<file path="src/rtl/pipe_pkg.sv">
// Shared pipeline payload types and widths for the inter-stage registers.
// Latency: n/a (types only).
// Backpressure: n/a (types only).
//
// if_id_t is the IF/ID payload; id_ex_t and ex_mem_t carry later boundaries.
package pipe_pkg;

  typedef struct packed {
    logic [1:0]  format;
    logic [3:0]  opcode;
    logic [2:0]  reg1;
    logic [2:0]  reg2;
    logic [2:0]  reg_d;
    logic [2:0]  imm;
    logic        imm_flag;
    logic [15:0] jmp_loc;
  } if_id_t;

  localparam int     IF_ID_W   = $bits(if_id_t);
  localparam if_id_t IF_ID_NOP = '0;

  typedef struct packed {
    logic [1:0]  format;
    logic [3:0]  opcode;
    logic [2:0]  reg_d;
    logic [15:0] op_a;
    logic [15:0] op_b;
    logic [15:0] jmp_loc;
  } id_ex_t;

  localparam int     ID_EX_W   = $bits(id_ex_t);
  localparam id_ex_t ID_EX_NOP = '0;

  typedef struct packed {
    logic [3:0]  opcode;
    logic [2:0]  reg_d;
    logic [15:0] result;
  } ex_mem_t;

  localparam int      EX_MEM_W   = $bits(ex_mem_t);
  localparam ex_mem_t EX_MEM_NOP = '0;

endpackage

</file>
<file path="src/rtl/sat_counter.sv">
// Saturating up-counter, usable as a generic perf/event counter.
// Latency: count updates on the edge after inc/clr.
// Backpressure: none; clr wins over inc, count sticks at all-ones.
//
// Ports: clk, rst (async active-high), inc (count event), clr (sync clear),
//        count (current value).
module sat_counter #(
  parameter int W = 16
) (
  input  logic         clk,
  input  logic         rst,
  input  logic         inc,
  input  logic         clr,
  output logic [W-1:0] count
);

  always_ff @(posedge clk or posedge rst) begin
    if (rst) begin
      count <= '0;
    end else if (clr) begin
      count <= '0;
    end else if (inc && (count != {W{1'b1}})) begin
      count <= count + W'(1);
    end
  end

endmodule

</file>
<file path="src/rtl/pipe_stage_skid.sv">
// Generic pipeline-stage register with valid/ready, optional skid entry, flush, stall counter.
// Latency: 1 cycle from input transfer to out_valid.
// Backpressure: SKID=1 absorbs one extra beat and registers in_ready; SKID=0 passes out_ready to in_ready combinationally.
//
// Ports: clk, rst (async active-high); in_valid/in_ready/in_data upstream;
//        out_valid/out_ready/out_data downstream; flush drops held and incoming
//        beats; stall_cnt counts out_valid & !out_ready cycles; clr_cnt clears it.
module pipe_stage_skid
  import pipe_pkg::*;
#(
  parameter int               WIDTH     = IF_ID_W,
  parameter int               SKID      = 1,
  parameter logic [WIDTH-1:0] NOP_VALUE = '0,
  parameter int               CNT_W     = 16
) (
  input  logic             clk,
  input  logic             rst,
  input  logic             in_valid,
  output logic             in_ready,
  input  logic [WIDTH-1:0] in_data,
  output logic             out_valid,
  input  logic             out_ready,
  output logic [WIDTH-1:0] out_data,
  input  logic             flush,
  output logic [CNT_W-1:0] stall_cnt,
  input  logic             clr_cnt
);

  logic             main_v;
  logic             skid_v;
  logic [WIDTH-1:0] main_d;
  logic [WIDTH-1:0] skid_d;
  logic             in_xfer;
  logic             out_xfer;

  // in_ready is forced low while rst is high so nothing is accepted during reset.
  generate
    if (SKID != 0) begin : g_skid
      // Depends only on a flop: no ready->ready combinational path.
      assign in_ready = !rst && !skid_v;
    end else begin : g_noskid
      assign in_ready = !rst && (!main_v || out_ready);
    end
  endgenerate

  assign in_xfer   = in_valid && in_ready;
  assign out_xfer  = main_v && out_ready;
  assign out_valid = main_v;
  assign out_data  = main_v ? main_d : NOP_VALUE;

  always_ff @(posedge clk or posedge rst) begin
    if (rst) begin
      main_v <= 1'b0;
      skid_v <= 1'b0;
      main_d <= NOP_VALUE;
      skid_d <= NOP_VALUE;
    end else if (flush) begin
      // Drops held beats and any beat accepted this cycle; an output
      // transfer this cycle has already been seen downstream.
      main_v <= 1'b0;
      skid_v <= 1'b0;
    end else if (!main_v || out_xfer) begin
      // Main slot frees up: the oldest waiting beat (skid first) moves in.
      if (skid_v) begin
        main_v <= 1'b1;
        main_d <= skid_d;
        skid_v <= 1'b0;
      end else begin
        main_v <= in_xfer;
        if (in_xfer) begin
          main_d <= in_data;
        end
      end
    end else if ((SKID != 0) && in_xfer) begin
      // Main is stuck; park the incoming beat in the skid entry.
      skid_v <= 1'b1;
      skid_d <= in_data;
    end
  end

  sat_counter #(
    .W(CNT_W)
  ) u_stall_cnt (
    .clk   (clk),
    .rst   (rst),
    .inc   (main_v && !out_ready),
    .clr   (clr_cnt),
    .count (stall_cnt)
  );

  // A skid entry without a main entry would reorder payloads.
  a_no_orphan_skid : assert property (@(posedge clk) disable iff (rst) !(skid_v && !main_v));

endmodule

</file>
<file path="config.mk">
export PLATFORM = ihp-sg13g2
export DESIGN_NAME = pipe_stage_skid
export DESIGN_NICKNAME = d
export VERILOG_FILES = /design/src/rtl/pipe_pkg.sv /design/src/rtl/sat_counter.sv /design/src/rtl/pipe_stage_skid.sv
export SDC_FILE = /design/constraint.sdc
export NUM_CORES = 1
export LEC_CHECK = 0
export BUFFER_PORTS_ARGS = -buffer_cell sg13g2_buf_2
export CAP_MARGIN = 20
export CORE_MARGIN = 22
export CORE_UTILIZATION = 50
export DETAILED_ROUTE_END_ITERATION = 7
export PLACE_DENSITY = 0.85
export REMOVE_ABC_BUFFERS = 1
export SLEW_MARGIN = 15
export SYNTH_ARGS = -nofsm -noshare
export SYNTH_HDL_FRONTEND = slang
export SYNTH_SLANG_ARGS = --single-unit
export TNS_END_PERCENT = 20
</file>
<file path="constraint.sdc">
create_clock -name clk -period 4.1 [get_ports clk]
set_input_delay 0.41 -clock clk [delete_from_list [all_inputs] [get_ports clk]]
set_output_delay 0.41 -clock clk [all_outputs]
set_load 0.005 [all_outputs]
</file>
<file path="ihp-sg13g2_excerpts/config.mk">
# Excerpt of ihp-sg13g2/config.mk
# A value set with ?= is a default, which the design's own settings replace.
export DONT_USE_CELLS += \
sg13g2_lgcp_1 \
sg13g2_sighold \
sg13g2_slgcp_1 \
sg13g2_dfrbp_2
export IO_PLACER_V ?= Metal2
export IO_PLACER_H ?= Metal3
export CORE_MARGIN ?= 17.5
export PLACE_DENSITY ?= 0.65
export MIN_ROUTING_LAYER    ?= Metal2
export MAX_ROUTING_LAYER    ?= Metal5
</file>
<file path="ihp-sg13g2_excerpts/tech.lef">
# Excerpt of ihp-sg13g2/lef/sg13g2_tech.lef
LAYER Metal1
  TYPE ROUTING ;
  DIRECTION HORIZONTAL ;
  PITCH 0.42 ;
  WIDTH 0.16 ;
END Metal1
LAYER Metal2
  TYPE ROUTING ;
  DIRECTION VERTICAL ;
  PITCH 0.48 ;
  WIDTH 0.20 ;
END Metal2
LAYER Metal3
  TYPE ROUTING ;
  DIRECTION HORIZONTAL ;
  PITCH 0.42 ;
  WIDTH 0.20 ;
END Metal3
LAYER Metal4
  TYPE ROUTING ;
  DIRECTION VERTICAL ;
  PITCH 0.48 ;
  WIDTH 0.20 ;
END Metal4
LAYER Metal5
  TYPE ROUTING ;
  DIRECTION HORIZONTAL ;
  PITCH 0.42 ;
  WIDTH 0.20 ;
END Metal5
# Excerpt of ihp-sg13g2/lef/sg13g2_stdcell.lef
SITE CoreSite
  CLASS CORE ;
  SIZE 0.48 BY 3.78 ;
END CoreSite
</file>
<file path="ihp-sg13g2_excerpts/setRC.tcl">
# Excerpt of ihp-sg13g2/setRC.tcl
# kohm/um and pF/um, for estimates until the routed wires are extracted.
set_layer_rc -layer Metal2 -resistance 2.53519E-03 -capacitance 1.69121E-04
set_layer_rc -layer Metal3 -resistance 1.54329E-03 -capacitance 1.82832E-04
set_layer_rc -layer Metal4 -resistance 6.31424E-04 -capacitance 1.66454E-04
set_layer_rc -layer Metal5 -resistance 6.84051E-04 -capacitance 8.57431E-05
set_wire_rc -signal -resistance 2.07259E-03 -capacitance 1.73072E-04
set_wire_rc -clock -resistance 2.48603E-03 -capacitance 1.44812E-04
</file>
<file path="ihp-sg13g2_excerpts/cells.lib">
/* Excerpt of the cell library that the flow read, with its values unchanged. It holds, for a
   selection of cell families, the type with the most total area after synthesis of run 1. It also
   covers part of the worst setup path after layout of run 1. Delay tables are given for some arcs
   of that path. The other tables are samples, cut to their first index points. Other cells,
   attributes and tables are omitted. */
/* ihp-sg13g2/lib/sg13g2_stdcell_typ_1p20V_25C.lib */
library (sg13g2_stdcell_typ_1p20V_25C) {
  delay_model : table_lookup;
  capacitive_load_unit (1,pf);
  leakage_power_unit : "1pW";
  time_unit : "1ns";
  voltage_unit : "1V";
  nom_temperature : 25;
  nom_voltage : 1.2;
  operating_conditions (sg13g2_stdcell_typ_1p20V_25C) {
    process : 1;
    temperature : 25;
    voltage : 1.2;
  }
  lu_table_template (TIMING_DELAY_7x7ds1) {
    variable_1 : input_net_transition;
    variable_2 : total_output_net_capacitance;
  }
  power_lut_template (passive_POWER_7x1ds1) {
    variable_1 : input_transition_time;
  }
  cell (sg13g2_and2_1) {
    area : 9.072;
    cell_leakage_power : 137.61;
    pin (X) {
      direction : "output";
      function : "(A*B)";
      timing () {
        related_pin : "A";
        timing_sense : positive_unate;
        timing_type : combinational;
        cell_rise (TIMING_DELAY_7x7ds1) {
          index_1 ("0.0186, 0.0966, 0.174, 0.3294, 0.6408, 1.263, 2.5074");
          index_2 ("0.001, 0.0234, 0.039, 0.0648, 0.108, 0.18, 0.3");
          values ( \
            "0.0662975, 0.135082, 0.178785, 0.250414, 0.370133, 0.569514, 0.901405", \
            "0.0984872, 0.168245, 0.211872, 0.283658, 0.403311, 0.603293, 0.934841", \
            "0.119611, 0.190195, 0.234048, 0.305842, 0.425474, 0.624939, 0.957404", \
            "0.149466, 0.222967, 0.266575, 0.337999, 0.457728, 0.657588, 0.989787", \
            "0.189275, 0.270038, 0.31354, 0.384691, 0.503639, 0.703789, 1.03538", \
            "0.24278, 0.336912, 0.380839, 0.4522, 0.570777, 0.769751, 1.10164", \
            "0.314294, 0.430414, 0.478318, 0.550556, 0.670703, 0.870141, 1.2022" \
          );
        }
      }
    }
    pin (A) {
      direction : "input";
      capacitance : 0.00254256;
    }
    pin (B) {
      direction : "input";
      capacitance : 0.00253612;
    }
  }
  cell (sg13g2_buf_2) {
    area : 9.072;
    pin (X) {
      direction : "output";
      function : "A";
      timing () {
        related_pin : "A";
        timing_sense : positive_unate;
        timing_type : combinational;
        cell_rise (TIMING_DELAY_7x7ds1) {
          index_1 ("0.0186, 0.0966, 0.174, 0.3294, 0.6408, 1.263, 2.5074");
          index_2 ("0.001, 0.0468, 0.078, 0.1296, 0.216, 0.36, 0.6");
          values ( \
            "0.0560683, 0.126202, 0.169967, 0.241918, 0.362315, 0.562233, 0.895548", \
            "0.0935084, 0.164723, 0.20844, 0.280341, 0.400506, 0.601202, 0.934418", \
            "0.117733, 0.190429, 0.234213, 0.306203, 0.42641, 0.626761, 0.960431", \
            "0.152792, 0.229717, 0.272788, 0.344359, 0.46425, 0.664215, 0.997503", \
            "0.200937, 0.287749, 0.330368, 0.401223, 0.520785, 0.719891, 1.05289", \
            "0.26609, 0.368462, 0.411913, 0.48229, 0.601108, 0.800279, 1.13212", \
            "0.354724, 0.48041, 0.528316, 0.600564, 0.719995, 0.917843, 1.24889" \
          );
        }
      }
    }
    pin (A) {
      direction : "input";
      capacitance : 0.00261926;
    }
  }
  cell (sg13g2_dfrbpq_1) {
    area : 48.9888;
    cell_leakage_power : 510.516;
    pin (Q) {
      direction : "output";
      function : "IQ";
    }
    pin (CLK) {
      direction : "input";
      capacitance : 0.00276968;
      internal_power () {
        rise_power (passive_POWER_7x1ds1) {
          index_1 ("0.0186, 0.0966");
          values ( \
            "0.0110468, 0.0106605" \
          );
        }
      }
    }
    pin (D) {
      direction : "input";
      capacitance : 0.00141962;
    }
    pin (RESET_B) {
      direction : "input";
      capacitance : 0.00508666;
    }
    ff (IQ,IQN) {
      clear : "RESET_B'";
      clocked_on : "CLK";
      next_state : "D";
    }
  }
  cell (sg13g2_mux2_1) {
    area : 18.144;
    cell_leakage_power : 246.339;
    pin (X) {
      direction : "output";
      function : "(!S*A0)+(S*A1)";
    }
    pin (A0) {
      direction : "input";
      capacitance : 0.00278055;
    }
    pin (A1) {
      direction : "input";
      capacitance : 0.00288461;
    }
    pin (S) {
      direction : "input";
      capacitance : 0.00505031;
    }
  }
}
</file>
======== Word level (Yosys, flattened, before mapping) ========
Index checks and enable logic that the tools add are counted.
word-level totals
  word-level logic and storage cells ...... 36
  register bits ........................... 88
  input port bits ......................... 41
operators by class
  reductions and logical operators ........ 16
  bitwise logic cells ..................... 2
  add/sub/neg operators ................... 1
  muxes and demuxes ....................... 11
  equal/unequal tests ..................... 1
operator list
  kind                                           number
  2-to-1 mux 35 bit                              3
  2-to-1 mux 16 bit                              2
  adder 16 x 1 -> 16 bit, second input constant  1
  != test 16 bit, second input constant          1
  2-to-1 mux 1 bit                               6
  AND reduction 3 bit                            2
  nonzero test 2 bit                             3
  logical AND 1 bit                              5
  logical NOT 1 bit                              4
  nonzero test 3 bit                             1
  inverter 1 bit                                 2
  logical OR 1 bit                               1

======== Depth between registers and ports, before layout ========
Gate-level depths: netlist of run 1.
  depth after elaboration ................. 6
  depth in mapped cells ................... 6
  mapped depth without buffers ............ 4

======== Cells and area by module ========
A second synthesis of run 1 with hierarchy kept.
second synthesis, totals
  cell total of the unflattened synthesis .. 337
  area total of the unflattened synthesis .. 7,669.5 um^2
by module, submodules not included
  module           instances  area an instance (um^2)  cells each
  pipe_stage_skid  1          6,107.3                  240
  sat_counter      1          1,562.2                  97

======== Least setup slack after synthesis of run 1 ========
OpenSTA, ideal clock, no wires.
  path kind ............................... input to register
  start ................................... in rst
  end ..................................... reg main_d[0]
  stages on the path ...................... 6
  data required time ...................... 3,982 ps
  setup time .............................. 118 ps
  slack ................................... 1,384 ps
  data arrival time ....................... 2,598 ps
  path through ............................ inv_1 -> a21oi_1 -> or3_1 -> buf_2 -> buf_2 -> mux2_1
on the way
  longest elaborated chain between the ends .. 5
RTL lines
  element                               RTL line               source
  from (decl)                           pipe_stage_skid.sv:17  input logic rst,
  logical NOT 1 bit (no source line)    -
  logical AND 1 bit                     pipe_stage_skid.sv:40  assign in_ready = !rst && !skid_v;
  logical AND 1 bit                     pipe_stage_skid.sv:46  assign in_xfer = in_valid && in_ready;
  nonzero test 2 bit (no source line)   -
  AND reduction 3 bit (no source line)  -
  to (signal assigned)                  pipe_stage_skid.sv:66  main_d <= skid_d;
  to (signal assigned)                  pipe_stage_skid.sv:71  main_d <= in_data;
  to (decl)                             pipe_stage_skid.sv:31  logic [WIDTH-1:0] main_d;
No other way between the ends.
A chain may end at the register's enable or synchronous reset.

======== Worst setup path after layout of run 1 ========
  start ................................... reg main_v, in the netlist out_valid
  end ..................................... out out_data[2]
on the way
  longest elaborated chain between the ends .. 1
RTL lines
  element                 RTL line               source
  from (decl)             pipe_stage_skid.sv:29  logic main_v;
  from (signal assigned)  pipe_stage_skid.sv:69  main_v <= in_xfer;
  2-to-1 mux 35 bit       pipe_stage_skid.sv:49  assign out_data = main_v ? main_d : NOP_VALUE;
  to (decl)               pipe_stage_skid.sv:23  output logic [WIDTH-1:0] out_data,
No other way between the ends.

======== Cells and area after synthesis of run 1, for the excerpt's cell types ========
cells by type
  cell              number  area (um^2)
  dfrbpq_1          88      4,311.0
  mux2_1            110     1,995.8
  and2_1            38      344.7
  buf_2             6       54.4
  other types (21)  88      816.5
  total             330     7,522.5

======== Cell delays on the worst setup path of the routed design of run 1 ========
With extracted wires. A load is pins plus wire; the timer also models wire resistance, so a delay can differ from the table's value at that load.
start of the path
  path kind ............................... register to output
  launch clock arrival .................... 0.3322 ns
arc by arc
  cell      arc       edge in and out  wire delay to the input (ns)  input slew (ns)  load (pF)  cell delay (ns)
  dfrbpq_1  CLK to Q  rise to rise     0.0000                        0.0346           0.0256     0.2351
  buf_1     A to X    rise to rise     0.0004                        0.1096           0.0325     0.1777
  buf_1     A to X    rise to rise     0.0010                        0.1384           0.0421     0.2126
  buf_1     A to X    rise to rise     0.0011                        0.1768           0.0340     0.2005
  and2_1    A to X    rise to rise     0.0006                        0.1446           0.0050     0.1240
  buf_2     A to X    rise to rise     0.0001                        0.0371           0.0083     0.0762
end of the path
  data arrival time ....................... 1.3615 ns
  data required time ...................... 3.6900 ns
  slack ................................... 2.3285 ns

==> results of run 1 <==
==> area by class of cell <==
| type | count | area, µm² | area share (%) |
|---|---|---|---|
| clock inverter | 8 | 43.5 | 0.490 |
| multi-input combinational | 216 | 3000 | 33.8 |
| sequential | 88 | 4310 | 48.6 |
| clock buffer | 17 | 392 | 4.41 |
| timing repair buffer | 127 | 1090 | 12.3 |
| inverter | 8 | 43.5 | 0.490 |
==> report_power, final <==
part / internal, µW / switching [µW]
Sequential: 1320 / 42.8
Clock: 300 / 216
Combinational: 101 / 56.3
==> through the flow <==
step / setup WS, ps / hold WS [ps] / util (%) / std cells
after global placement: 2310 / 300 / 57.0 / 439
after floorplan: 1140 / 282 / - / 312
final: 2330 / 217 / 60.0 / 464
after detailed placement: 2190 / 304 / 57.0 / 439
after CTS: 2270 / 209 / 60.0 / 464
after global routing: 2170 / 202 / 60.0 / 464
==> placed cells by master, fill, tap and decap left out, types with 3 or more instances in the layout <==
cell type	n
nor3_1	7
inv_1	16
nor2b_1	6
and4_1	3
buf_2	93
and2_1	38
buf_1	34
nand3_1	6
mux2_1	110
o21ai_1	5
dfrbpq_1	88
nand4_1	3
buf_8	16
nor2_1	12
a21oi_1	11
==> cells by family after synthesis <==
logic type,after synthesis
flops,88
simple gates,90
buf+inv,26
compound gates,16
mux,110
==> state kept, by name, summed over array words and instances, names as in the netlist <==
| name | count |
|---|---|
| u_stall_cnt.count | 16 |
| skid_d | 35 |
| out_valid | 1 |
| skid_v | 1 |
| main_d | 35 |
==> per-layer routing <==
layer | vias to the layer above | wire length, µm
Metal1 | 1494 | -
Metal2 | 1253 | 7480
Metal3 | 21 | 6050
Metal4 | 0 | 109
Metal5 | - | 0
==> path summary, 6_finish.rpt <==
kind	endpoint	cells after the start
min in group asynchronous	main_d[25]	2
max reg2reg	skid_d[6]	5
min	out_valid	2
max in group asynchronous	skid_d[16]	6
max	out_data[2]	5
min reg2reg	main_d[29]	1
==> worst register-to-register path, stage by stage, from the launching register on <==
cell      delay, ps
dfrbpq_1        240
nor2b_1         220
nand4_1         490
buf_1           240
buf_1           220
mux2_1          190
==> results.sh, run 1 <==
export IMPL_cts_buffer_depth=2
export IMPL_fin_skew_ps=3.24
export IMPL_cap_viol_max_count=0
export IMPL_dieArea_um2=27800
export IMPL_die_height_um=167
export IMPL_min_path_type="input port to flop"
export IMPL_die_x_um=167
export IMPL_clock_root_buffer="buf_4"
export IMPL_netlist_top_cells_count="mux2_1 (110), dfrbpq_1 (88), and2_1 (38)"
export IMPL_synth_top_area_share_pct=57.3
export IMPL_design_area_um2=8880
export IMPL_drt_wirelength_per_cell_um=29.4
export IMPL_cts_sinks=88
export IMPL_fin_crit_sh_pct=43.2
export IMPL_yosysUniqueCellTypes=25
export IMPL_timing_setup_tns_ps=0
export IMPL_drt_iter0_markers=109
export IMPL_end_kind="output pin"
export IMPL_htreeDepth=4
export IMPL_path_max_fanout=8
export IMPL_tightest_slew_ps=522
export IMPL_grt_pass1_wl_mm=21.2
export IMPL_grtUsagemetal3_pct=10.8
export IMPL_nWellTaps=0
export IMPL_cp_data_required_time_ps=3690
export IMPL_syn2layout_area_growth_pct=18.0
export IMPL_synth_area_top_cells="dfrbpq_1 (57%), mux2_1 (27%), and2_1 (4.6%)"
export IMPL_setup_viol=0
export IMPL_synthFlopType="dfrbpq_1"
export IMPL_p_leak_uw=0.437
export IMPL_grt_metal4_usage_pct=0
export IMPL_drc=0
export IMPL_port_buffers=93
export IMPL_dpl_cell_area_um2=8440
export IMPL_drtAntennaViolNets=0
export IMPL_total_power_uw=2040
export IMPL_grt_busiest_layer="Metal2"
export IMPL_antenna_cells=0
export IMPL_grt_ovfl_total=0
export IMPL_syn_avg_cell_area_um2=22.8
export IMPL_critPathTopFamily="buffers and inverters"
export IMPL_critPathBufInv=4
export IMPL_rows=32
export IMPL_worstHoldStart="flush"
export IMPL_coreArea_um2=14800
export IMPL_cp_arrival_ps=1360
export IMPL_gp_congestion=0.559
export IMPL_slowest_delay_ps=240
export IMPL_synth_mux_area_share_pct=26.5
export IMPL_cts_resized=0
export IMPL_p_per_area_nw_per_um2=230
export IMPL_yosysTopAreaCell="dfrbpq_1"
export IMPL_antenna_found_initial=0
export IMPL_min_period_ps=1770
export IMPL_yosys_area_share_simple_pct=11.4
export IMPL_initial_core_util_pct=50.8
export IMPL_hold_buffers=0
export IMPL_slew_violations=0
export IMPL_post_cts_setup_buffers=0
export IMPL_crit_type="flop to output pin"
export IMPL_viasPerCell=5.97
export IMPL_synth_compound_area_share_pct=1.93
export IMPL_synthCells=330
export IMPL_rsz0062_at_grt="no"
export IMPL_synth_xor_area_share_pct=0
export IMPL_ios=94
export IMPL_grt_usage_pct=6.80
export IMPL_finalHoldViolations=0
export IMPL_grt_start_max_net_pins=17
export IMPL_use_metal2_pct=17.1
export IMPL_via_count=2768
export IMPL_hpwl_mm=11.0
export IMPL_grt_pass1_vias=3004
export IMPL_r2r_slack_ps=2390
export IMPL_drive_gt1_share_pct=24.4
export IMPL_ys_ff_latch=88
export IMPL_clk_latency_ps=330
export IMPL_wirelength_mm=13.6
export IMPL_status="complete, but fails checks"
export IMPL_path_common_cell="buf_1"
export IMPL_clk_pin_slew_ps=30
export IMPL_ys_seq_area_share_pct=57.3
export IMPL_fin_nets=499
export IMPL_yosys_warnings=1
export IMPL_cts_buffers=17
export IMPL_worst_setup_path_start_kind="flop"
export IMPL_first_pass_iters=4
export IMPL_violations="fanout limit"
export IMPL_irDropWorstVdd_uv=2370
export IMPL_drv_fanout=1
export IMPL_synth_area_um2=7520
export IMPL_cts_tree="done"
export IMPL_timing_slew_headroom_pct=79.2
export IMPL_r2r_start="out_valid"
export IMPL_crit_slowest_cell="dfrbpq_1"
export IMPL_max_freq_ghz=0.564
export IMPL_synth_comb_area_leader="multiplexers"
export IMPL_yosys_cell_count_top_type="mux2_1"
export IMPL_fillers=717
export IMPL_startpoint="out_valid"
export IMPL_path_cells="buf_1 -> buf_1 -> buf_1 -> and2_1 -> buf_2"
Power figures use the tool's default switching activity.
==> run 2, diff against run 1 <==
Clock period 4.1 ns to 1.67 ns, I/O delays scaled along.
==> run 2 against run 1 <==
The flow still finishes with violations (fanout limit). Core utilization is 0.44 points higher. Setup slack worse by 2000 ps. Clock-buffer cell count unchanged. Routed wire length up 0.31%. Non-clock buffer count up 4. Register-to-register slack worse by 2100 ps. Clock power increased by 140%. Sequential share of layout area shrank 0.35 points. Largest cell class unchanged.
==> results.sh, run 2 (same netlist as run 1, synthesis figures left out) <==
export IMPL_initial_core_util_pct=50.8
export IMPL_fillers=746
export IMPL_worst_hold_slack_ps=34.3
export IMPL_drt_iter0_markers=113
export IMPL_ios=94
export IMPL_syn2layout_area_growth_pct=18.9
export IMPL_first_pass_iters=4
export IMPL_p_per_area_nw_per_um2=560
export IMPL_htreeDepth=4
export IMPL_hold_buffers=1
export IMPL_end_kind="flop"
export IMPL_clk_pin_slew_ps=40
export IMPL_crit_type="flop to flop"
export IMPL_dieArea_um2=27800
export IMPL_design_area_um2=8940
export IMPL_fin_nets=503
export IMPL_critPathTopFamily="simple AND/OR/NAND/NOR gates"
export IMPL_clock_root_buffer="buf_4"
export IMPL_top_regs="main_d: 35 flops, skid_d: 35 flops, u_stall_cnt.count: 16 flops"
export IMPL_grt_ovfl_total=0
export IMPL_min_path_type="input port to flop"
export IMPL_drt_wirelength_per_cell_um=29.2
export IMPL_slew_violations=0
export IMPL_critPathBufInv=0
export IMPL_die_height_um=167
export IMPL_grt_pass1_vias=3067
export IMPL_nWellTaps=0
export IMPL_final_cell_mix="mux2_1 (110), buf_2 (95), dfrbpq_1 (88), and2_1 (38), buf_1 (33)"
export IMPL_setup_viol=0
export IMPL_rows=32
export IMPL_cts_buffer_depth=2
export IMPL_cp_data_required_time_ps=1870
export IMPL_drtAntennaViolNets=0
export IMPL_cts_resized=0
export IMPL_clk_latency_ps=330
export IMPL_timing_slew_headroom_pct=81.8
export IMPL_gp_congestion=0.560
export IMPL_cp_arrival_ps=1540
export IMPL_cts_buffers=17
export IMPL_fin_skew_ps=4.87
export IMPL_drv_fanout=1
export IMPL_register_area_um2=4310
export IMPL_grt_usage_pct=6.78
export IMPL_drive_gt1_share_pct=25.0
export IMPL_fin_crit_sh_pct=80.3
export IMPL_viasPerCell=5.96
export IMPL_path_cells="nand4_1 -> nor4_1 -> nand3_1 -> a21oi_1"
export IMPL_violations="fanout limit"
export IMPL_cts_sinks=88
export IMPL_status="complete, but fails checks"
export IMPL_die_x_um=167
export IMPL_post_cts_setup_buffers=0
export IMPL_min_period_ps=1340
export IMPL_drc=0
export IMPL_cts_tree="done"
export IMPL_wirelength_mm=13.7
export IMPL_worst_setup_path_start_kind="flop"
export IMPL_crit_slowest_cell="nor4_1"
export IMPL_antenna_cells=0
export IMPL_p_leak_uw=0.426
export IMPL_timing_setup_tns_ps=0
export IMPL_hpwl_mm=11.0
export IMPL_cap_viol_max_count=0
export IMPL_port_buffers=93
export IMPL_grt_pass1_wl_mm=21.2
export IMPL_dpl_cell_area_um2=8490
export IMPL_via_count=2790
export IMPL_multiInputGateArea_um2=3000
export IMPL_max_freq_ghz=0.746
export IMPL_grt_start_max_net_pins=17
export IMPL_finalHoldViolations=0
export IMPL_tightest_slew_ps=456
export IMPL_rsz0062_at_grt="no"
export IMPL_coreArea_um2=14800
export IMPL_antenna_found_initial=0
export IMPL_total_power_uw=5010
export IMPL_slowest_delay_ps=440
export IMPL_path_max_fanout=7
export IMPL_final_common_cell="mux2_1"
export IMPL_irDropWorstVdd_uv=6770
## run 2: cell count changes in the layout (fill, tap and decap cells not counted)
cell and delta:
dlygate4sd3_1 +1, buf_1 -1, buf_8 +1, buf_4 +1, buf_2 +2
## run 2: metrics by stage
stage               utilization (%)  std cells  setup slack, ps
floorplan                         -        312            -1050
global placement               57.4        442              371
detailed placement             57.4        442              316
CTS                            60.4        468              310
global route                   60.4        468              192
finish                         60.4        468              330
## run 2: worst register-to-register path: stages (launching register included)
cell	delay [ps]
dfrbpq_1	250
nand4_1	210
nor4_1	440
nand3_1	190
a21oi_1	120
## run 2: layer usage
layer / share of wire [%] / wire, µm / global-route usage [%] / vias up
Metal1: - / - / - / 1495
Metal2: 54 / 7440 / 16.9 / 1254
Metal3: 43 / 5950 / 10.8 / 41
Metal4: 2.1 / 290 / 0.226 / 0
Metal5: 0 / 0 / 0 / -
## run 2: report_power, final
part	switching (µW)	internal, µW	total, µW
clock	522	736	1260
combinational	139	254	393
sequential	107	3250	3350
total	768	4240	5010
## run 2: layout make-up
class                           instances  share of cell area, %
Sequential cell                        88                   48.2
Clock inverter                          8                  0.487
Inverter                                8                  0.487
Clock buffer                           17                   4.38
Multi-Input combinational cell        216                   33.5
Timing Repair Buffer                  131                   12.9
## run 2: final timing paths
check	startpoint	end	slack [ps]	cells past startpoint
worst max-delay path	u_stall_cnt.count[7]	u_stall_cnt.count[1]	330	4
worst min-delay path	in_data[26]	skid_d[26]	30	2
worst max register to register	u_stall_cnt.count[7]	u_stall_cnt.count[1]	330	4
worst min register to register	main_d[32]	main_d[32]	320	1
max in group asynchronous	rst	skid_d[19]	670	6
min in group asynchronous	rst	skid_d[27]	120	2
